Note: the PDK is modified. The flow below ran on ASAP7 with modified .lib files, in which the cells' delays, pin capacitances and power were randomly rescaled. The results are therefore not those of the original ASAP7. The other PDK files (.lef, .gds, wire RC) are unchanged.

`config.mk`:
```
export PLATFORM = asap7
export DESIGN_NAME = multicycle_controller
export DESIGN_NICKNAME = d
export VERILOG_FILES = /design/src/rtl/multicycle_controller.sv
export SDC_FILE = /design/constraint.sdc
export NUM_CORES = 1
export LEC_CHECK = 0
export BUFFER_PORTS_ARGS = -buffer_cell BUFx2_ASAP7_75t_R
export CORE_MARGIN = 1.5
export CORE_UTILIZATION = 55
export CORNER = TC
export CTS_CLUSTER_SIZE = 28
export DETAILED_ROUTE_END_ITERATION = 10
export PLACE_DENSITY_LB_ADDON = 0.08
export SLEW_MARGIN = 10
export SYNTH_ARGS = -nofsm -noshare
export SYNTH_HDL_FRONTEND = slang
export SYNTH_SLANG_ARGS = --single-unit
export TC_NLDM_LIB_FILES = /design/modified/asap7sc7p5t_AO_RVT_TT_nldm_211120.lib /design/modified/asap7sc7p5t_INVBUF_RVT_TT_nldm_220122.lib /design/modified/asap7sc7p5t_OA_RVT_TT_nldm_211120.lib /design/modified/asap7sc7p5t_SIMPLE_RVT_TT_nldm_211120.lib /design/modified/asap7sc7p5t_SEQ_RVT_TT_nldm_220123.lib
```
`constraint.sdc`:
```
# times in ps, capacitances in fF
create_clock -name clk -period 890 [get_ports clk]
set_input_delay 89 -clock clk [delete_from_list [all_inputs] [get_ports clk]]
set_output_delay 89 -clock clk [all_outputs]
set_load 2 [all_outputs]
```
`src/rtl/multicycle_controller.sv`:
```
// Multi-cycle RV32I control FSM. A single memory port is shared between
// instruction fetch and load/store. The FSM sequences that port and drives
// the datapath enables, mux selects and ALU op class. A watchdog bounds
// every memory wait, and illegal opcodes and timeouts raise a sticky fault
// that parks the machine until reset.
module multicycle_controller #(
    parameter int unsigned TIMEOUT_CYCLES = 255
) (
    input  logic       clk,
    input  logic       rst_n,
    input  logic [6:0] opcode,
    input  logic [2:0] funct3,
    input  logic       zero,
    input  logic       mem_ready,
    output logic       mem_req,
    output logic       mem_write,
    output logic       adr_src,
    output logic       ir_write,
    output logic       pc_write,
    output logic       reg_write,
    output logic [1:0] result_src,
    output logic [1:0] alu_src_a,
    output logic [1:0] alu_src_b,
    output logic [1:0] alu_op,
    output logic       retire,
    output logic [1:0] fault,
    output logic [3:0] state
);

    // Watchdog counter width: must hold values up to TIMEOUT_CYCLES-1.
    localparam int WD_W = (TIMEOUT_CYCLES < 2) ? 1 : $clog2(TIMEOUT_CYCLES + 1);
    // Count value seen during the last permitted wait cycle.
    localparam logic [WD_W-1:0] WD_LAST =
        WD_W'((TIMEOUT_CYCLES == 0) ? 0 : TIMEOUT_CYCLES - 1);
    localparam bit WD_ENABLE = (TIMEOUT_CYCLES != 0);

    typedef enum logic [3:0] {
        S_RESET    = 4'd0,
        S_FETCH    = 4'd1,
        S_DECODE   = 4'd2,
        S_MEMADR   = 4'd3,
        S_MEMREAD  = 4'd4,
        S_MEMWB    = 4'd5,
        S_MEMWRITE = 4'd6,
        S_EXECR    = 4'd7,
        S_EXECI    = 4'd8,
        S_EXECU    = 4'd9,
        S_ALUWB    = 4'd10,
        S_BRANCH   = 4'd11,
        S_JALR     = 4'd12,
        S_JAL      = 4'd13,
        S_ILLEGAL  = 4'd14,
        S_UNUSED   = 4'd15
    } state_t;

    localparam logic [1:0] FAULT_NONE    = 2'b00;
    localparam logic [1:0] FAULT_ILLEGAL = 2'b01;
    localparam logic [1:0] FAULT_TIMEOUT = 2'b10;

    state_t          state_q, state_d;
    logic [1:0]      fault_q, fault_d;
    logic [WD_W-1:0] wd_q, wd_d;

    logic mem_wait;
    logic timeout;

    // A wait cycle is one where the port is requested but not completed.
    // The timeout fires on the last permitted wait cycle; a completing
    // mem_ready in that cycle is not a wait, so completion always wins.
    assign mem_wait = mem_req && !mem_ready;
    assign timeout  = WD_ENABLE && mem_wait && (wd_q == WD_LAST);

    // Watchdog next value: count consecutive wait cycles, clear otherwise.
    always_comb begin
        wd_d = '0;
        if (WD_ENABLE && mem_wait && !timeout) begin
            wd_d = wd_q + WD_W'(1);
        end
    end

    // State, fault and watchdog registers.
    always_ff @(posedge clk or negedge rst_n) begin
        if (!rst_n) begin
            state_q <= S_RESET;
            fault_q <= FAULT_NONE;
            wd_q    <= '0;
        end else begin
            state_q <= state_d;
            fault_q <= fault_d;
            wd_q    <= wd_d;
        end
    end

    // Next-state and output decode. Outputs follow the state; the only
    // input-qualified strobes are the fetch/store completion on mem_ready
    // and the branch-taken PC write.
    always_comb begin
        state_d    = state_q;
        fault_d    = fault_q;
        mem_req    = 1'b0;
        mem_write  = 1'b0;
        adr_src    = 1'b0;
        ir_write   = 1'b0;
        pc_write   = 1'b0;
        reg_write  = 1'b0;
        result_src = 2'b00;
        alu_src_a  = 2'b00;
        alu_src_b  = 2'b00;
        alu_op     = 2'b00;
        retire     = 1'b0;

        case (state_q)
            S_RESET: begin
                state_d = S_FETCH;
            end

            S_FETCH: begin
                // PC on the address bus; ALU forms PC+4 onto the result bus.
                mem_req    = 1'b1;
                alu_src_b  = 2'b10;
                result_src = 2'b10;
                if (mem_ready) begin
                    ir_write = 1'b1;
                    pc_write = 1'b1;
                    state_d  = S_DECODE;
                end
            end

            S_DECODE: begin
                // Speculatively compute oldPC+imm for branches and JAL.
                alu_src_a = 2'b01;
                alu_src_b = 2'b01;
                case (opcode)
                    7'b0000011,
                    7'b0100011: state_d = S_MEMADR;
                    7'b0110011: state_d = S_EXECR;
                    7'b0010011: state_d = S_EXECI;
                    7'b1100011: state_d = (funct3[2:1] == 2'b01) ? S_ILLEGAL : S_BRANCH;
                    7'b1101111: state_d = S_JAL;
                    7'b1100111: state_d = S_JALR;
                    7'b0110111,
                    7'b0010111: state_d = S_EXECU;
                    default:    state_d = S_ILLEGAL;
                endcase
                if (state_d == S_ILLEGAL && fault_q == FAULT_NONE) begin
                    fault_d = FAULT_ILLEGAL;
                end
            end

            S_MEMADR: begin
                alu_src_a = 2'b10;
                alu_src_b = 2'b01;
                state_d   = opcode[5] ? S_MEMWRITE : S_MEMREAD;
            end

            S_MEMREAD: begin
                mem_req = 1'b1;
                adr_src = 1'b1;
                if (mem_ready) begin
                    state_d = S_MEMWB;
                end
            end

            S_MEMWB: begin
                result_src = 2'b01;
                reg_write  = 1'b1;
                retire     = 1'b1;
                state_d    = S_FETCH;
            end

            S_MEMWRITE: begin
                mem_req   = 1'b1;
                mem_write = 1'b1;
                adr_src   = 1'b1;
                if (mem_ready) begin
                    retire  = 1'b1;
                    state_d = S_FETCH;
                end
            end

            S_EXECR: begin
                alu_src_a = 2'b10;
                alu_op    = 2'b10;
                state_d   = S_ALUWB;
            end

            S_EXECI: begin
                alu_src_a = 2'b10;
                alu_src_b = 2'b01;
                alu_op    = 2'b10;
                state_d   = S_ALUWB;
            end

            S_EXECU: begin
                // LUI adds the immediate to zero; AUIPC adds it to oldPC.
                alu_src_a = opcode[5] ? 2'b11 : 2'b01;
                alu_src_b = 2'b01;
                state_d   = S_ALUWB;
            end

            S_ALUWB: begin
                reg_write = 1'b1;
                retire    = 1'b1;
                state_d   = S_FETCH;
            end

            S_BRANCH: begin
                // funct3[0] inverts the sense; funct3[2] selects the
                // less-than compare whose zero flag means "not less".
                alu_src_a = 2'b10;
                alu_op    = 2'b01;
                pc_write  = zero ^ funct3[0] ^ funct3[2];
                retire    = 1'b1;
                state_d   = S_FETCH;
            end

            S_JALR: begin
                alu_src_a = 2'b10;
                alu_src_b = 2'b01;
                state_d   = S_JAL;
            end

            S_JAL: begin
                // PC takes the target in ALUOut while the ALU forms oldPC+4
                // for the link write in ALUWB.
                alu_src_a = 2'b01;
                alu_src_b = 2'b10;
                pc_write  = 1'b1;
                state_d   = S_ALUWB;
            end

            S_ILLEGAL: begin
                state_d = S_ILLEGAL;
            end

            default: begin
                // Unreachable encoding behaves as the illegal trap.
                state_d = S_ILLEGAL;
                if (fault_q == FAULT_NONE) begin
                    fault_d = FAULT_ILLEGAL;
                end
            end
        endcase

        // Watchdog expiry aborts the memory access.
        if (timeout) begin
            state_d = S_ILLEGAL;
            if (fault_q == FAULT_NONE) begin
                fault_d = FAULT_TIMEOUT;
            end
        end
    end

    assign fault = fault_q;
    assign state = state_q;

endmodule
```
`asap7_excerpts/config.mk`:
```
# From asap7/config.mk (excerpt)
# A value set with ?= is a default, which the design's own settings replace.
export DONT_USE_CELLS          = *x1p*_ASAP7* *xp*_ASAP7*
export DONT_USE_CELLS          += SDF* ICG*
export PLACE_DENSITY ?= 0.60
export MIN_ROUTING_LAYER       ?= M2
export MIN_CLK_ROUTING_LAYER   ?= M4
export MAX_ROUTING_LAYER       ?= M7
```
`asap7_excerpts/tech.lef`:
```
# From asap7/lef/asap7_tech_1x_201209.lef (excerpt)
LAYER M2
  TYPE ROUTING ;
  DIRECTION HORIZONTAL ;
  WIDTH 0.018 ;
  PITCH 0.045 0.036 ;
END M2
LAYER M3
  TYPE ROUTING ;
  DIRECTION VERTICAL ;
  PITCH 0.036 ;
  WIDTH 0.018 ;
END M3
LAYER M4
  TYPE ROUTING ;
  DIRECTION HORIZONTAL ;
  PITCH 0.048 ;
  WIDTH 0.024 ;
END M4
LAYER M5
  TYPE ROUTING ;
  DIRECTION VERTICAL ;
  PITCH 0.048 ;
  WIDTH 0.024 ;
END M5
LAYER M6
  TYPE ROUTING ;
  DIRECTION HORIZONTAL ;
  PITCH 0.064 ;
  WIDTH 0.032 ;
END M6
LAYER M7
  TYPE ROUTING ;
  DIRECTION VERTICAL ;
  PITCH 0.064 ;
  WIDTH 0.032 ;
  TYPE ROUTING ;
  DIRECTION VERTICAL ;
END M7
# From asap7/lef/asap7sc7p5t_28_R_1x_220121a.lef (excerpt)
SITE asap7sc7p5t
  CLASS CORE ;
  SIZE 0.054 BY 0.270 ;
END asap7sc7p5t
```
`asap7_excerpts/setRC.tcl`:
```
# From asap7/setRC.tcl (excerpt)
# kohm/um and fF/um, for estimates until the routed wires are extracted.
set_layer_rc -layer M2 -resistance 4.62311E-02 -capacitance 1.84542E-01
set_layer_rc -layer M3 -resistance 3.63251E-02 -capacitance 1.53955E-01
set_layer_rc -layer M4 -resistance 2.03083E-02 -capacitance 1.89434E-01
set_layer_rc -layer M5 -resistance 1.93005E-02 -capacitance 1.71593E-01
set_layer_rc -layer M6 -resistance 1.18619E-02 -capacitance 1.76146E-01
set_layer_rc -layer M7 -resistance 1.25311E-02 -capacitance 1.47030E-01
set_wire_rc -signal -resistance 3.23151E-02 -capacitance 1.73323E-01
set_wire_rc -clock -resistance 5.13971E-02 -capacitance 1.44549E-01
```
`asap7_excerpts/modified/cells.lib`:
```
/* Modified .lib (not the original ASAP7 values) */
/* An excerpt, not the whole library; the values are the modified ones that the flow read. Cells:
   for some kinds of gate, the type with the most instances after synthesis (run 1). Some cells of
   the worst setup path after synthesis (run 1) are included. Some of that path's arcs have their
   delay table, with only the index points near the path's slews and loads. Of an arc's conditions,
   only those that set its delay on the path are kept. The other tables are samples, cut to their
   first index points. All files have the units and conditions of the first. Everything else is left
   out. */
/* /design/modified/asap7sc7p5t_AO_RVT_TT_nldm_211120.lib (modified) */
library (asap7sc7p5t_AO_RVT_TT_nldm_211120) {
  delay_model : table_lookup;
  capacitive_load_unit (1,ff);
  leakage_power_unit : "1pW";
  time_unit : "1ps";
  voltage_unit : "1V";
  input_threshold_pct_fall : 50;
  input_threshold_pct_rise : 50;
  nom_voltage : 0.7;
  output_threshold_pct_fall : 50;
  output_threshold_pct_rise : 50;
  slew_lower_threshold_pct_fall : 10;
  slew_lower_threshold_pct_rise : 10;
  slew_upper_threshold_pct_fall : 90;
  slew_upper_threshold_pct_rise : 90;
  lu_table_template (delay_template_7x7_x1) {
    variable_1 : input_net_transition;
    variable_2 : total_output_net_capacitance;
  }
  power_lut_template (power_template_7x7_x1) {
    variable_1 : input_transition_time;
    variable_2 : total_output_net_capacitance;
  }
  cell (AO21x1_ASAP7_75t_R) {
    area : 0.08748;
    leakage_power () {
      value : 76.4398;
    }
    pin (Y) {
      direction : output;
      function : "(A1 * A2) + (B)";
      timing () {
        related_pin : "A1";
        timing_sense : positive_unate;
        timing_type : combinational;
        cell_rise (delay_template_7x7_x1) {
          index_1 ("5, 10");
          index_2 ("0.72, 1.44, 2.88");
          values ( \
            "26.2525, 31.4051, 40.7681", \
            "27.9969, 33.147, 42.5014" \
          );
        }
      }
      internal_power () {
        related_pin : "B";
        when : "(!A1 * !A2)";
        rise_power (power_template_7x7_x1) {
          index_1 ("5, 10, 20");
          index_2 ("0.72, 1.44");
          values ( \
            "0.0960184, 0.0998697", \
            "0.0920664, 0.0957001", \
            "0.0881942, 0.0912567" \
          );
        }
      }
    }
    pin (A1) {
      direction : input;
      capacitance : 0.528224;
      rise_capacitance : 0.528224;
      fall_capacitance : 0.520105;
    }
    pin (A2) {
      direction : input;
      capacitance : 0.541519;
      rise_capacitance : 0.541519;
      fall_capacitance : 0.541129;
    }
    pin (B) {
      direction : input;
      capacitance : 0.5422;
      rise_capacitance : 0.536284;
      fall_capacitance : 0.5422;
    }
  }
}
/* /design/modified/asap7sc7p5t_INVBUF_RVT_TT_nldm_220122.lib (modified) */
library (asap7sc7p5t_INVBUF_RVT_TT_nldm_211120) {
  lu_table_template (delay_template_7x7_x1) {
    variable_1 : input_net_transition;
    variable_2 : total_output_net_capacitance;
  }
  cell (BUFx2_ASAP7_75t_R) {
    area : 0.0729;
    leakage_power () {
      value : 58.6632;
    }
    pin (Y) {
      direction : output;
      function : "A";
    }
    pin (A) {
      direction : input;
      capacitance : 0.523593;
      rise_capacitance : 0.523593;
      fall_capacitance : 0.523545;
    }
  }
  cell (BUFx3_ASAP7_75t_R) {
    area : 0.08748;
    pin (Y) {
      direction : output;
      function : "A";
      timing () {
        related_pin : "A";
        timing_sense : positive_unate;
        timing_type : combinational;
        cell_fall (delay_template_7x7_x1) {
          index_1 ("10, 20, 40");
          index_2 ("1.44, 2.88, 5.76");
          values ( \
            "17.2329, 19.3324, 22.8642", \
            "20.7011, 22.7822, 26.2944", \
            "26.5349, 28.7241, 32.3528" \
          );
        }
      }
    }
    pin (A) {
      direction : input;
      capacitance : 0.616998;
      rise_capacitance : 0.616998;
      fall_capacitance : 0.616975;
    }
  }
  cell (INVx1_ASAP7_75t_R) {
    area : 0.04374;
    leakage_power () {
      value : 23.0215;
    }
    pin (Y) {
      direction : output;
      function : "!A";
      timing () {
        related_pin : "A";
        timing_sense : negative_unate;
        timing_type : combinational;
        cell_rise (delay_template_7x7_x1) {
          index_1 ("5, 10");
          index_2 ("0.72, 1.44");
          values ( \
            "6.35458, 9.05395", \
            "8.00341, 10.6866" \
          );
        }
      }
    }
    pin (A) {
      direction : input;
      capacitance : 0.644725;
      rise_capacitance : 0.644725;
      fall_capacitance : 0.644433;
    }
  }
}
/* /design/modified/asap7sc7p5t_OA_RVT_TT_nldm_211120.lib (modified) */
library (asap7sc7p5t_OA_RVT_TT_nldm_211120) {
  lu_table_template (delay_template_7x7_x1) {
    variable_1 : input_net_transition;
    variable_2 : total_output_net_capacitance;
  }
  cell (OA211x2_ASAP7_75t_R) {
    area : 0.11664;
    leakage_power () {
      value : 115.666;
    }
    pin (Y) {
      direction : output;
      function : "(A1 * B * C) + (A2 * B * C)";
      timing () {
        related_pin : "B";
        timing_sense : positive_unate;
        timing_type : combinational;
        when : "(A1 * A2 * C)";
        cell_fall (delay_template_7x7_x1) {
          index_1 ("10, 20");
          index_2 ("1.44, 2.88");
          values ( \
            "43.0974, 47.8274", \
            "46.9589, 51.666" \
          );
        }
      }
    }
    pin (A1) {
      direction : input;
      capacitance : 0.439283;
      rise_capacitance : 0.434811;
      fall_capacitance : 0.439283;
    }
    pin (A2) {
      direction : input;
      capacitance : 0.465217;
      rise_capacitance : 0.464986;
      fall_capacitance : 0.465217;
    }
    pin (B) {
      direction : input;
      capacitance : 0.354431;
      rise_capacitance : 0.354431;
      fall_capacitance : 0.348794;
    }
    pin (C) {
      direction : input;
      capacitance : 0.364009;
      rise_capacitance : 0.364009;
      fall_capacitance : 0.35627;
    }
  }
}
/* /design/modified/asap7sc7p5t_SIMPLE_RVT_TT_nldm_211120.lib (modified) */
library (asap7sc7p5t_SIMPLE_RVT_TT_nldm_211120) {
  lu_table_template (delay_template_7x7_x1) {
    variable_1 : input_net_transition;
    variable_2 : total_output_net_capacitance;
  }
  power_lut_template (power_template_7x7_x1) {
    variable_1 : input_transition_time;
    variable_2 : total_output_net_capacitance;
  }
  cell (AND2x4_ASAP7_75t_R) {
    area : 0.1458;
    pin (Y) {
      direction : output;
      function : "(A * B)";
      timing () {
        related_pin : "B";
        timing_sense : positive_unate;
        timing_type : combinational;
        cell_fall (delay_template_7x7_x1) {
          index_1 ("40, 80");
          index_2 ("2.88, 5.76");
          values ( \
            "37.3884, 41.2911", \
            "48.3876, 52.6425" \
          );
        }
      }
    }
    pin (A) {
      direction : input;
      capacitance : 0.971679;
      rise_capacitance : 0.971679;
      fall_capacitance : 0.950133;
    }
    pin (B) {
      direction : input;
      capacitance : 0.937096;
      rise_capacitance : 0.936177;
      fall_capacitance : 0.937096;
    }
  }
  cell (AND3x1_ASAP7_75t_R) {
    area : 0.08748;
    leakage_power () {
      value : 44.3344;
    }
    pin (Y) {
      direction : output;
      function : "(A * B * C)";
      internal_power () {
        related_pin : "C";
        rise_power (power_template_7x7_x1) {
          index_1 ("5, 10");
          index_2 ("0.72, 1.44");
          values ( \
            "0.11538, 0.120413", \
            "0.111586, 0.116388" \
          );
        }
      }
    }
    pin (A) {
      direction : input;
      capacitance : 0.560267;
      rise_capacitance : 0.559647;
      fall_capacitance : 0.560267;
    }
    pin (B) {
      direction : input;
      capacitance : 0.525364;
      rise_capacitance : 0.525364;
      fall_capacitance : 0.514046;
    }
    pin (C) {
      direction : input;
      capacitance : 0.524675;
      rise_capacitance : 0.524675;
      fall_capacitance : 0.512313;
    }
  }
  cell (NAND2x1_ASAP7_75t_R) {
    area : 0.08748;
    leakage_power () {
      value : 69.339;
    }
    pin (Y) {
      direction : output;
      function : "(!A) + (!B)";
      timing () {
        related_pin : "A";
        timing_sense : negative_unate;
        timing_type : combinational;
        cell_rise (delay_template_7x7_x1) {
          index_1 ("5, 10");
          index_2 ("0.72, 1.44, 2.88");
          values ( \
            "8.71676, 11.2067, 16.0632", \
            "10.1577, 12.7294, 17.5696" \
          );
        }
      }
    }
    pin (A) {
      direction : input;
      capacitance : 0.722834;
      rise_capacitance : 0.722834;
      fall_capacitance : 0.696399;
    }
    pin (B) {
      direction : input;
      capacitance : 0.722942;
      rise_capacitance : 0.721855;
      fall_capacitance : 0.722942;
    }
  }
  cell (NOR2x1_ASAP7_75t_R) {
    area : 0.08748;
    leakage_power () {
      value : 54.1614;
    }
    pin (Y) {
      direction : output;
      function : "(!A * !B)";
      timing () {
        related_pin : "A";
        timing_sense : negative_unate;
        timing_type : combinational;
        cell_rise (delay_template_7x7_x1) {
          index_1 ("5, 10, 20");
          index_2 ("0.72, 1.44, 2.88");
          values ( \
            "8.45149, 11.0064, 16.0395", \
            "9.82071, 12.3957, 17.455", \
            "11.9946, 14.86, 19.9464" \
          );
        }
      }
    }
    pin (A) {
      direction : input;
      capacitance : 0.991346;
      rise_capacitance : 0.954106;
      fall_capacitance : 0.991346;
    }
    pin (B) {
      direction : input;
      capacitance : 1.00701;
      rise_capacitance : 1.00701;
      fall_capacitance : 1.00456;
    }
  }
  cell (OR3x1_ASAP7_75t_R) {
    area : 0.08748;
    leakage_power () {
      value : 53.3447;
    }
    pin (Y) {
      direction : output;
      function : "(A) + (B) + (C)";
    }
    pin (A) {
      direction : input;
      capacitance : 0.621084;
      rise_capacitance : 0.621084;
      fall_capacitance : 0.618883;
    }
    pin (B) {
      direction : input;
      capacitance : 0.580715;
      rise_capacitance : 0.56883;
      fall_capacitance : 0.580715;
    }
    pin (C) {
      direction : input;
      capacitance : 0.581015;
      rise_capacitance : 0.568022;
      fall_capacitance : 0.581015;
    }
  }
  cell (OR4x1_ASAP7_75t_R) {
    area : 0.10206;
    pin (Y) {
      direction : output;
      function : "(A) + (B) + (C) + (D)";
      timing () {
        related_pin : "D";
        timing_sense : positive_unate;
        timing_type : combinational;
        cell_fall (delay_template_7x7_x1) {
          index_1 ("40, 80");
          index_2 ("1.44, 2.88, 5.76");
          values ( \
            "65.3695, 74.4932, 89.8414", \
            "72.353, 81.8385, 97.4375" \
          );
        }
      }
    }
    pin (A) {
      direction : input;
      capacitance : 0.625984;
      rise_capacitance : 0.625984;
      fall_capacitance : 0.622123;
    }
    pin (B) {
      direction : input;
      capacitance : 0.579448;
      rise_capacitance : 0.568128;
      fall_capacitance : 0.579448;
    }
    pin (C) {
      direction : input;
      capacitance : 0.575166;
      rise_capacitance : 0.56388;
      fall_capacitance : 0.575166;
    }
    pin (D) {
      direction : input;
      capacitance : 0.595594;
      rise_capacitance : 0.582532;
      fall_capacitance : 0.595594;
    }
  }
  cell (OR5x1_ASAP7_75t_R) {
    area : 0.11664;
    pin (Y) {
      direction : output;
      function : "(A) + (B) + (C) + (D) + (E)";
      timing () {
        related_pin : "E";
        timing_sense : positive_unate;
        timing_type : combinational;
        cell_fall (delay_template_7x7_x1) {
          index_1 ("20, 40, 80");
          index_2 ("1.44, 2.88, 5.76");
          values ( \
            "73.5879, 83.7069, 100.191", \
            "78.0974, 88.2022, 104.685", \
            "84.9518, 95.1976, 111.832" \
          );
        }
      }
    }
    pin (A) {
      direction : input;
      capacitance : 0.542494;
      rise_capacitance : 0.542494;
      fall_capacitance : 0.541062;
    }
    pin (B) {
      direction : input;
      capacitance : 0.49315;
      rise_capacitance : 0.481064;
      fall_capacitance : 0.49315;
    }
    pin (C) {
      direction : input;
      capacitance : 0.491406;
      rise_capacitance : 0.478973;
      fall_capacitance : 0.491406;
    }
    pin (D) {
      direction : input;
      capacitance : 0.492068;
      rise_capacitance : 0.479893;
      fall_capacitance : 0.492068;
    }
    pin (E) {
      direction : input;
      capacitance : 0.531241;
      rise_capacitance : 0.518184;
      fall_capacitance : 0.531241;
    }
  }
  cell (TIEHIx1_ASAP7_75t_R) {
    area : 0.04374;
    leakage_power () {
      value : 0.534868;
    }
    pin (H) {
      direction : output;
      function : "1";
    }
  }
  cell (XNOR2x2_ASAP7_75t_R) {
    area : 0.16038;
    leakage_power () {
      value : 132.461;
    }
    pin (Y) {
      direction : output;
      function : "(A * B) + (!A * !B)";
      timing () {
        related_pin : "A";
        timing_sense : positive_unate;
        timing_type : combinational;
        when : "B";
        cell_rise (delay_template_7x7_x1) {
          index_1 ("5, 10, 20");
          index_2 ("1.44, 2.88");
          values ( \
            "20.78, 24.287", \
            "21.8756, 25.3821", \
            "24.009, 27.5038" \
          );
        }
      }
    }
    pin (A) {
      direction : input;
      capacitance : 0.826757;
      rise_capacitance : 0.823134;
      fall_capacitance : 0.826757;
    }
    pin (B) {
      direction : input;
      capacitance : 0.799296;
      rise_capacitance : 0.799296;
      fall_capacitance : 0.710404;
    }
  }
}
/* /design/modified/asap7sc7p5t_SEQ_RVT_TT_nldm_220123.lib (modified) */
library (asap7sc7p5t_SEQ_RVT_TT_nldm_220123) {
  lu_table_template (delay_template_7x7) {
    variable_1 : input_net_transition;
    variable_2 : total_output_net_capacitance;
  }
  power_lut_template (passive_power_template_7x1) {
    variable_1 : input_transition_time;
  }
  cell (DFFASRHQNx1_ASAP7_75t_R) {
    area : 0.37908;
    leakage_power () {
      value : 129.85;
    }
    pin (QN) {
      direction : output;
      function : "IQN";
      timing () {
        related_pin : "CLK";
        timing_sense : non_unate;
        timing_type : rising_edge;
        cell_fall (delay_template_7x7) {
          index_1 ("5, 10, 20");
          index_2 ("1.44, 2.88, 5.76");
          values ( \
            "84.2929, 97.4633, 116.936", \
            "86.794, 99.9708, 119.443", \
            "91.6645, 104.844, 124.32" \
          );
        }
      }
    }
    pin (CLK) {
      direction : input;
      capacitance : 0.444383;
      rise_capacitance : 0.444383;
      fall_capacitance : 0.442652;
      internal_power () {
        when : "(!D * !RESETN * !SETN * !QN)";
        rise_power (passive_power_template_7x1) {
          index_1 ("5, 10");
          values ( \
            "0.320417, 0.31693" \
          );
        }
      }
    }
    pin (D) {
      direction : input;
      capacitance : 0.539212;
      rise_capacitance : 0.539212;
      fall_capacitance : 0.536405;
    }
    pin (RESETN) {
      direction : input;
      capacitance : 0.710198;
      rise_capacitance : 0.710198;
      fall_capacitance : 0.707831;
    }
    pin (SETN) {
      direction : input;
      capacitance : 1.03627;
      rise_capacitance : 1.03415;
      fall_capacitance : 1.03627;
    }
    ff (IQN,IQNN) {
      clear : "!SETN";
      clocked_on : "CLK";
      next_state : "!D";
      preset : "!RESETN";
    }
  }
}
```
The following results are with the modified .lib, not the original.
Yosys cells after proc, flatten, opt, wreduce, memory -nomap -nowiden
Index checks and enable logic that the tools add are counted.
{"block": "totals", "wordCells": 86, "rom_bits": 0, "latchBits": 0, "ram_bits": 0, "out_inout_bits": 21, "regBits": 14, "memories": 0, "in_bits": 14}
{"block": "classes", "n_lt_le_gt_ge": 0, "n_mux": 28, "eq_ne": 29, "n_shift": 0, "add_sub_neg": 1, "n_div": 0, "bitwise": 2, "mul": 0, "n_reduce_logical": 23}
{"operator": "4-bit == test (second input constant)", "n": 8}
{"operator": "4-bit one-hot mux with 8 select lines", "n": 1}
{"operator": "4-bit one-hot mux with 7 select lines", "n": 1}
{"operator": "7-bit by 6-bit == test with 1-bit output (second input constant)", "n": 3}
{"operator": "7-bit == test (second input constant)", "n": 3}
{"operator": "4-bit 2-to-1 mux", "n": 5}
{"operator": "4-bit by 3-bit == test with 1-bit output (second input constant)", "n": 4}
{"operator": "2-bit one-hot mux with 2 select lines", "n": 4}
{"operator": "7-bit by 5-bit == test with 1-bit output (second input constant)", "n": 2}
{"operator": "14-bit OR reduction", "n": 1}
{"operator": "2-bit OR reduction", "n": 7}
{"operator": "2-bit 2-to-1 mux", "n": 6}
{"operator": "5-bit OR reduction", "n": 2}
{"operator": "3-bit inequality test (second input constant)", "n": 3}
{"operator": "8-bit by 1-bit adder with 8-bit output (second input constant)", "n": 1}
{"operator": "4-bit by 2-bit == test with 1-bit output (second input constant)", "n": 2}
{"operator": "8-bit == test (second input constant)", "n": 1}
{"operator": "8-bit 2-to-1 mux", "n": 1}
{"operator": "4-bit OR reduction", "n": 2}
{"operator": "7-bit by 2-bit == test with 1-bit output (second input constant)", "n": 1}
{"operator": "1-bit 2-to-1 mux", "n": 6}
{"operator": "2-bit one-hot mux with 3 select lines", "n": 1}
{"operator": "3-bit OR reduction", "n": 2}
{"operator": "4-bit by 1-bit == test with 1-bit output (second input constant)", "n": 1}
{"operator": "other kinds (10)", "n": 15}

Longest topological paths before layout
Gate-level depths: netlist (run 1).
{"block": "logic_depth", "ltp_word": 10, "ltp_mapped": 8, "depth_no_buf": 6}

Worst setup path before layout (run 1)
Ideal clock, no wire load.
{"block": "synth_timing", "kind": "reg2reg", "start": "register wd_q[1]", "end": "register wd_q[4]", "setup_ps": 11.0, "arrival_ps": 361.4, "required_time_ps": 879.0, "stages_incl_launch_ff": 6, "path_buffers": 1, "period_less_slack_ps": 372.4, "slack_ps": 517.6, "path_cell_list": "DFFASRHQNx1 OR4x1 OR5x1 AND2x4 OA211x2 BUFx3"}
{"block": "synth_between", "elab_chain_len": 5, "word_cells_on_any_way": 6, "cone_classes": "1 x add/sub; 1 x eq/ne; 1 x mux; 3 x reduce/logical"}
{"element": "start: declaration", "line_no": "62", "source": "logic [WD_W-1:0] wd_q, wd_d;"}
{"element": "start signal: assignment", "line_no": "90", "source": "wd_q <= wd_d;"}
{"element": "branches (longest 4 deep; another with 8-bit by 1-bit adder with 8-bit output)"}
{"element": "8-bit 2-to-1 mux *", "line_no": "76", "source": "if (WD_ENABLE && mem_wait && !timeout) begin"}
{"element": "via wd_d[4]", "line_no": "62"}
Mark *: on every way through the listed nets, which the timed path passes.
A chain may end at the register's enable or synchronous reset.

Worst setup path after layout (run 1)
{"block": "layout_timing", "start": "register state_q[1] (netlist: state[1])", "end": "output port alu_src_a[0]"}
{"block": "layout_between", "elab_chain_len": 3, "word_cells_on_any_way": 11, "cone_classes": "8 x eq/ne; 1 x mux; 2 x reduce/logical"}
{"element": "start: declaration", "line_no": "60", "source": "state_t state_q, state_d;"}
{"element": "start signal: assignment", "line_no": "88", "source": "state_q <= state_d;"}
{"element": "4-bit == test, or another cell as far along", "line_no": "112", "source": "case (state_q)"}
{"element": "5-bit OR reduction (no source line) or 2-bit OR reduction (tied branches)"}
{"element": "2-bit one-hot mux with 3 select lines *", "line_no": "112"}
{"element": "end: declaration", "line_no": "22", "source": "output logic [1:0] alu_src_a,"}
Mark *: on every way between the ends. The rest lies on a longest branch, timed or not.

The excerpt's cells in the synthesized netlist (run 1)
{"lib_cell": "INVx1", "n": 18, "area_um2": 0.787}
{"lib_cell": "AND3x1", "n": 17, "area_um2": 1.487}
{"lib_cell": "AO21x1", "n": 16, "area_um2": 1.400}
{"lib_cell": "DFFASRHQNx1", "n": 14, "area_um2": 5.307}
{"lib_cell": "BUFx2", "n": 13, "area_um2": 0.948}
{"lib_cell": "NAND2x1", "n": 7, "area_um2": 0.612}
{"lib_cell": "NOR2x1", "n": 7, "area_um2": 0.612}
{"lib_cell": "OA211x2", "n": 6, "area_um2": 0.700}
{"lib_cell": "OR3x1", "n": 4, "area_um2": 0.350}
{"lib_cell": "XNOR2x2", "n": 2, "area_um2": 0.321}
{"lib_cell": "AND2x4", "n": 1, "area_um2": 0.146}
{"lib_cell": "OR5x1", "n": 1, "area_um2": 0.117}
{"lib_cell": "OR4x1", "n": 1, "area_um2": 0.102}
{"lib_cell": "BUFx3", "n": 1, "area_um2": 0.087}
{"lib_cell": "TIEHIx1", "n": 1, "area_um2": 0.044}
{"lib_cell": "other types (12)", "n": 38, "area_um2": 4.287}
{"lib_cell": "total", "n": 147, "area_um2": 17.306}

Cell delays on the worst setup path before layout (run 1)
Ideal clock, no wire load.
{"block": "synth_path_start", "kind": "reg2reg", "launch_clock_arrival_ps": 0.0}
{"lib_cell": "DFFASRHQNx1", "arc": "CLK -> QN", "edge_in_out": "rise -> fall", "input_slew_ps": 0.0, "fanout": 4, "load_cap_fF": 2.95, "cell_delay_ps": 95.4}
{"lib_cell": "OR4x1", "arc": "D -> Y", "edge_in_out": "fall -> fall", "input_slew_ps": 56.0, "fanout": 4, "load_cap_fF": 2.43, "cell_delay_ps": 74.6}
{"lib_cell": "OR5x1", "arc": "E -> Y", "edge_in_out": "fall -> fall", "input_slew_ps": 36.5, "fanout": 4, "load_cap_fF": 2.97, "cell_delay_ps": 87.9}
{"lib_cell": "AND2x4", "arc": "B -> Y", "edge_in_out": "fall -> fall", "input_slew_ps": 45.0, "fanout": 9, "load_cap_fF": 5.36, "cell_delay_ps": 42.2}
{"lib_cell": "OA211x2", "arc": "B -> Y", "edge_in_out": "fall -> fall", "input_slew_ps": 18.5, "fanout": 1, "load_cap_fF": 0.62, "cell_delay_ps": 43.7}
{"lib_cell": "BUFx3", "arc": "A -> Y", "edge_in_out": "fall -> fall", "input_slew_ps": 14.9, "fanout": 1, "load_cap_fF": 0.54, "cell_delay_ps": 17.6}
{"block": "synth_path_end", "arrival_ps": 361.4, "required_time_ps": 879.0, "slack_ps": 517.6}

The following results are with the modified .lib, not the original.
==> results of run 1 <==
sequential cells by signal (all words and copies together) (netlist names):
name / flops
state: 4
wd_q: 8
fault: 2
worst max-delay path, delay by kind of cell (launching register included):
kind,cells,cell delay (ps)
AND/OR/NAND/NOR,2,89
AO/OA/AOI/OAI,1,45
buffers and inverters,2,77
flip-flops,1,169
cells in the mapped netlist, types with 3 or more instances:
cell type / number / share of area (%)
AND2x2: 9 / 4.5
AND3x1: 17 / 8.6
AO21x1: 16 / 8.1
AO221x1: 3 / 2.5
AO32x1: 3 / 2.0
BUFx2: 13 / 5.5
DFFASRHQNx1: 14 / 31
INVx1: 18 / 4.5
NAND2x1: 7 / 3.5
NOR2x1: 7 / 3.5
OA211x2: 6 / 4.0
OA21x2: 5 / 2.9
OAI21x1: 6 / 4.0
OR2x2: 3 / 1.5
OR3x1: 4 / 2.0
per-stage QoR:
step	util (%)	total power, uW	setup WS, ps	std cells	cell area (sq um)
2_1_floorplan	-	102	518	160	17.9
3_3_place_gp	68.2	117	444	220	20.5
3_5_place_dp	68.2	117	433	220	20.5
4_1_cts	69.5	131	382	224	20.9
5_1_grt	69.5	136	367	224	20.9
6_report	69.5	131	380	224	20.9
where the power goes:
group | leakage [uW] | total, uW | internal (uW) | switching [uW]
clock network | 0.000191 | 14.1 | 8.28 | 5.78
logic | 0.00706 | 80.7 | 42.6 | 38.1
registers | 0.000982 | 35.9 | 23.6 | 12.3
layer usage:
metal,wire length (microns),up-vias,global-route usage (%),part of all wire (%)
M1,-,564,-,-
M2,133,729,12.7,40
M3,149,102,9.51,45
M4,34,17,2.33,10
M5,15,0,2.14,4.5
M6,0,0,0,0
M7,0,-,0,0
how the worst max path moves through the flow:
stage                                    to  depth (start not counted)  slack (ps)                 start
after floorplan           wd_q[4]$_DFF_PN0_                          5         518     wd_q[1]$_DFF_PN0_
after global routing           alu_src_a[0]                          5         367  state[1]$_DFFE_PN0P_
after CTS                      alu_src_a[0]                          5         382  state[1]$_DFFE_PN0P_
final                          alu_src_a[0]                          5         380  state[1]$_DFFE_PN0P_
after global placement         alu_src_a[0]                          5         444  state[1]$_DFFE_PN0P_
after detailed placement       alu_src_a[0]                          5         433  state[1]$_DFFE_PN0P_
logic make-up (layout without fill, tap and decap cells):
group           count (synthesis)  count (layout)  share of synthesized area (%)
compound gates                 44              44                           27.8
xor+xnor                        4               4                           3.71
buf+inv                        32              56                           10.5
flops                          14              14                           30.7
other cells                     1              14                          0.253
simple gates                   52              52                           27.0
cell type report:
type	instances	area, sq um	area share (%)
Clock buffer	4	0.394	1.89
Inverter	18	0.787	3.77
Multi-Input combinational cell	100	10.1	48.5
Sequential cell	14	5.31	25.4
Tap cell	40	1.17	5.59
Tie cell	14	0.612	2.93
Timing Repair Buffer	34	2.48	11.9
==> results.ini, run 1 <==
[sta]
timing.final.crit_share_pct=57.3
final.setup_skew_ps=2.92
worst_pin_slew_ps=191
drv_slew=0
period_needed_ps=510
setup_viol=0
finalHoldViolCount=0
whs_ps=30.5
rsz0062_at_grt=no
fmax_mhz=1960
slew_headroom_pct=40.2
setup-tns-final_ps=0

[worst_setup_path]
r2r_start=state[1]$_DFFE_PN0P_
crit_fanout=19
required_ps=801
max_stage_delay_ps=169
r2r_end=fault[0]$_DFF_PN0_
critPathArrivalTime_ps=421
critPathLaunchType=flop
path_cells=INVx1 > AND2x2 > AND3x1 > AO21x1 > BUFx2
regToRegSetupSlack_ps=465
endpoint_kind=output port
worst-r2r-cell-count=6
critical_path_class=reg2out
crit_slowest_cell=DFFASRHQNx1

[synthesis]
ys_types=27
ys_ff_latch=14
avgSynthCellArea_sq_um=0.118
synth_ff_type=DFFASRHQNx1
syn_area_sq_um=17.3
ys_seq_area_share_pct=30.7
synthCells=147
synth_async_sr_flop_share_pct=100
synth_warnings=1

[die]
fp-row-count=20
io_pins=35
die_area_sq_um=74.1
die_x_microns=8.61
die_h_microns=8.61
core_area_sq_um=30.0
start_util_pct=57.6

[cts]
cts_setup_buffers=0
cts-root-buf=BUFx2
ctsResizeCount=0
clock_latency_ps=39
cts_hold_buf=0
clkSinkCount=14
clk_path_buf_depth=2
cts_tree=built
cts_inserted_buffers=3
cts_max_level=1
cts.clk_slew.worst_paths_ps=23

[power]
p_leak_uw=0.00823
vdd_drop_max_mv=3.51
p_per_area_nw_per_um2=6260

[placed_design]
place.gp.congestion=0.490
dp_hpwl_microns=276
portBuffers=34

[global_route]
grt_max_degree=20
grt_pass1_wl_microns=558
grt-ovfl-total=0
grt_usage_pct=5.42
grt_pass1_vias=1293

[final_layout]
final_cell_mix=BUFx2 (37), INVx1 (18), AND3x1 (17)
diodes=0
final_common_cell=BUFx2
fill_cells=188
drive_above_1_share_pct=37.0
syn_to_final_growth_pct=20.6
nets=199

[detailed_routing]
ant_nets=0
avgViaCountPerCell=6.30
wl_per_cell_microns=1.49
drt-pass1-iter-count=2
dr.first_iter.drc_count=40
num_vias=1412
wl_microns=333
drc=0

[status]
status=completed

[worst_hold_path]
hold_class=in2async

[job]
maxCapViolCount=0

Note: power is estimated with default switching activity, not from simulation.
==> run 2: changes to the inputs <==
--- a/config.mk
+++ b/config.mk
@@ -5,6 +5,7 @@
 export SDC_FILE = /design/constraint.sdc
 export NUM_CORES = 1
 export LEC_CHECK = 0
+export ABC_AREA = 1
 export BUFFER_PORTS_ARGS = -buffer_cell BUFx2_ASAP7_75t_R
 export CORE_MARGIN = 1.5
 export CORE_UTILIZATION = 55
==> constraint.sdc (replaced) <==
# times in ps, capacitances in fF
create_clock -name clk -period 508 [get_ports clk]
set_input_delay 50.8 -clock clk [delete_from_list [all_inputs] [get_ports clk]]
set_output_delay 50.8 -clock clk [all_outputs]
set_load 2 [all_outputs]
The following results are with the modified .lib, not the original.
==> run 2 against run 1 <==
Net effect:
- clock skew increased by 0.074 ps
- flip-flop and latch count unchanged
- global-route usage about the same
- non-clock buffer count increased by 1
- sequential share of layout area decreased by 5.5 points
- hold slack got worse by 24 ps
- synthesized cell count increased by 31%
- design area increased by 28%
- utilization decreased by 1.5 points
==> results.ini, run 2 <==
[power]
comb_power_share_pct=14.3
p_leak_uw=0.0132
vdd_drop_max_mv=1.12
pwr-share-clk_pct=42.5
p_per_area_nw_per_um2=2190
intPower_uw=43.0
seqPwrFrac_pct=43.2
switchingPower_uw=15.4
switching_share_pct=26.4

[final_layout]
final_common_cell=NAND2x1
nets=258
largest_reg_flops=8
final_cell_mix=NAND2x1 (49), BUFx2 (38), NOR2x1 (37)
regMostFlops=wd_q
drive_above_1_share_pct=25.1
fill_cells=287
fin_area_sq_um=26.7
diodes=0
syn_to_final_growth_pct=20.0

[sta]
slew_headroom_pct=52.1
final.setup_skew_ps=3.00
finalHoldViolCount=0
timing.final.crit_share_pct=78.4
setup-tns-final_ps=0
drv_slew=0
worst_pin_slew_ps=153
fmax_mhz=2510
rsz0062_at_grt=no
period_needed_ps=398
setup_viol=0

[detailed_routing]
m3_length_microns=176
avgViaCountPerCell=5.44
wl_microns=369
drt-pass1-iter-count=3
m2_length_microns=149
wl_per_cell_microns=1.28
num_vias=1572
dr_wl_m4_microns=27
drc=0
dr.first_iter.drc_count=8
ant_nets=0

[placed_design]
place.gp.congestion=0.506
dp_hpwl_microns=326
portBuffers=34
placed_cell_area_sq_um=26.2

[worst_hold_path]
hold_class=in2async

[cts]
cts_max_level=1
cts-root-buf=BUFx2
clock_latency_ps=40
cts_tree=built
clkSinkCount=14
cts_hold_buf=1
cts_inserted_buffers=3
cts_setup_buffers=0
ctsResizeCount=0
cts.clk_slew.worst_paths_ps=23
clk_path_buf_depth=2

[worst_setup_path]
path_common_cell=NAND2x1
path_buf_inv=2
critPathArrivalTime_ps=347
endpoint_kind=output port
crit_slowest_cell=DFFASRHQNx1
path_delay_family=flip-flops
max_stage_delay_ps=151
critPathLaunchType=flop
required_ps=457
path_cells=NAND2x1 > INVx1 > NAND2x1 > OAI21x1 > AO21x1 > BUFx2
crit_fanout=7
critical_path_class=reg2out

[die]
core_area_sq_um=39.2
die_h_microns=9.36
io_pins=35
start_util_pct=56.7
die_x_microns=9.36
die_area_sq_um=87.6
fp-row-count=23

[synthesis]
ys_ff_latch=14
synth_async_sr_flop_share_pct=100
synth_ff_type=DFFASRHQNx1
syn_area_sq_um=22.2
avgSynthCellArea_sq_um=0.115
synth.area.top_cells=DFFASRHQNx1 (24%), NAND2x1 (19%), NOR2x1 (15%)
synth_top_area_cell=DFFASRHQNx1
synth.top_cell.area_share_pct=23.9
ys_seq_area_share_pct=23.9
synthCells=193
ys_types=26
synth_most_common_cell=NAND2x1
yosys-top-cells-count=NAND2x1 (49), NOR2x1 (37), INVx1 (33), DFFASRHQNx1 (14), NAND3x1 (14)
synth_warnings=1

[job]
maxCapViolCount=0

[global_route]
grt_max_degree=15
grt_pass1_wl_microns=645
grt_usage_pct=5.44
grt_pass1_vias=1534
grt-ovfl-total=0

[status]
status=completed

[run 2: changes by cell type after synthesis, moves of 12 or more]
cell	before	now
AND3x1	17	0
AO21x1	16	4
BUFx2	13	0
INVx1	18	33
NAND2x1	7	49
NAND3x1	0	14
NOR2x1	7	37
[run 2: kinds of logic (layout without fill, tap and decap cells)]
logic type,after synthesis,after routing,share of synthesized area [%]
xor gates and xnor gates,5,5,3.61
buffers and inverters,40,77,10.1
AOI/OAI and AO/OA,16,16,7.87
other,1,14,0.197
DFF,14,14,23.9
and+or+nand+nor,117,117,54.4
[run 2: layout make-up]
cell class                      count  area, sq um  share of cell area [%]
Multi-Input combinational cell    138         14.6                    54.9
Sequential cell                    14         5.31                    19.9
Timing Repair Buffer               35         2.55                    9.56
Inverter                           38         1.84                    6.89
Tap cell                           46         1.34                    5.03
Tie cell                           14        0.612                    2.30
Clock buffer                        4        0.394                    1.48
[run 2: per-layer routing]
| layer | track usage (%) | share of wire (%) |
|---|---|---|
| M5 | 1.45 | 4.3 |
| M4 | 2.28 | 7.3 |
| M3 | 11.0 | 48 |
| M2 | 11.7 | 40 |
| M7 | 0 | 0 |
| M6 | 0 | 0 |
[run 2: worst paths after layout]
kind	startpoint	to	slack, ps	depth (start not counted)
worst max-delay path	state[1]$_DFFE_PN0P_	alu_src_a[1]	110	6
worst min-delay path	rst_n	wd_q[3]$_DFF_PN0_	6	2
worst max register to register	state[1]$_DFFE_PN0P_	state[1]$_DFFE_PN0P_	182	10
worst min register to register	fault[1]$_DFF_PN0_	fault[1]$_DFF_PN0_	87	1
max in group asynchronous	rst_n	wd_q[7]$_DFF_PN0_	477	2
min in group clk	opcode[6]	state[3]$_DFFE_PN0P_	49	5
[run 2: through the flow]
stage          setup WS [ps]  util, %  hold WS, ps  std cells  total power [uW]
5_1_grt                 98.1     68.0         7.86        289              59.9
2_1_floorplan            204        -         20.1        206              30.9
4_1_cts                  110     68.0         6.95        289              58.7
6_report                 110     68.0         6.19        289              58.4
3_5_place_dp             161     66.8         44.4        284              34.3
3_3_place_gp             165     66.8         44.2        284              34.3
[run 2: power by group through the flow]
stage               Sequential [uW]  Clock [uW]  Combinational (uW)
floorplan                      26.1           0                4.75
global placement               26.1           0                8.19
detailed placement             26.1           0                8.24
CTS                            25.3        25.1                8.39
global route                   25.2        25.8                8.89
finish                         25.3        24.8                8.35
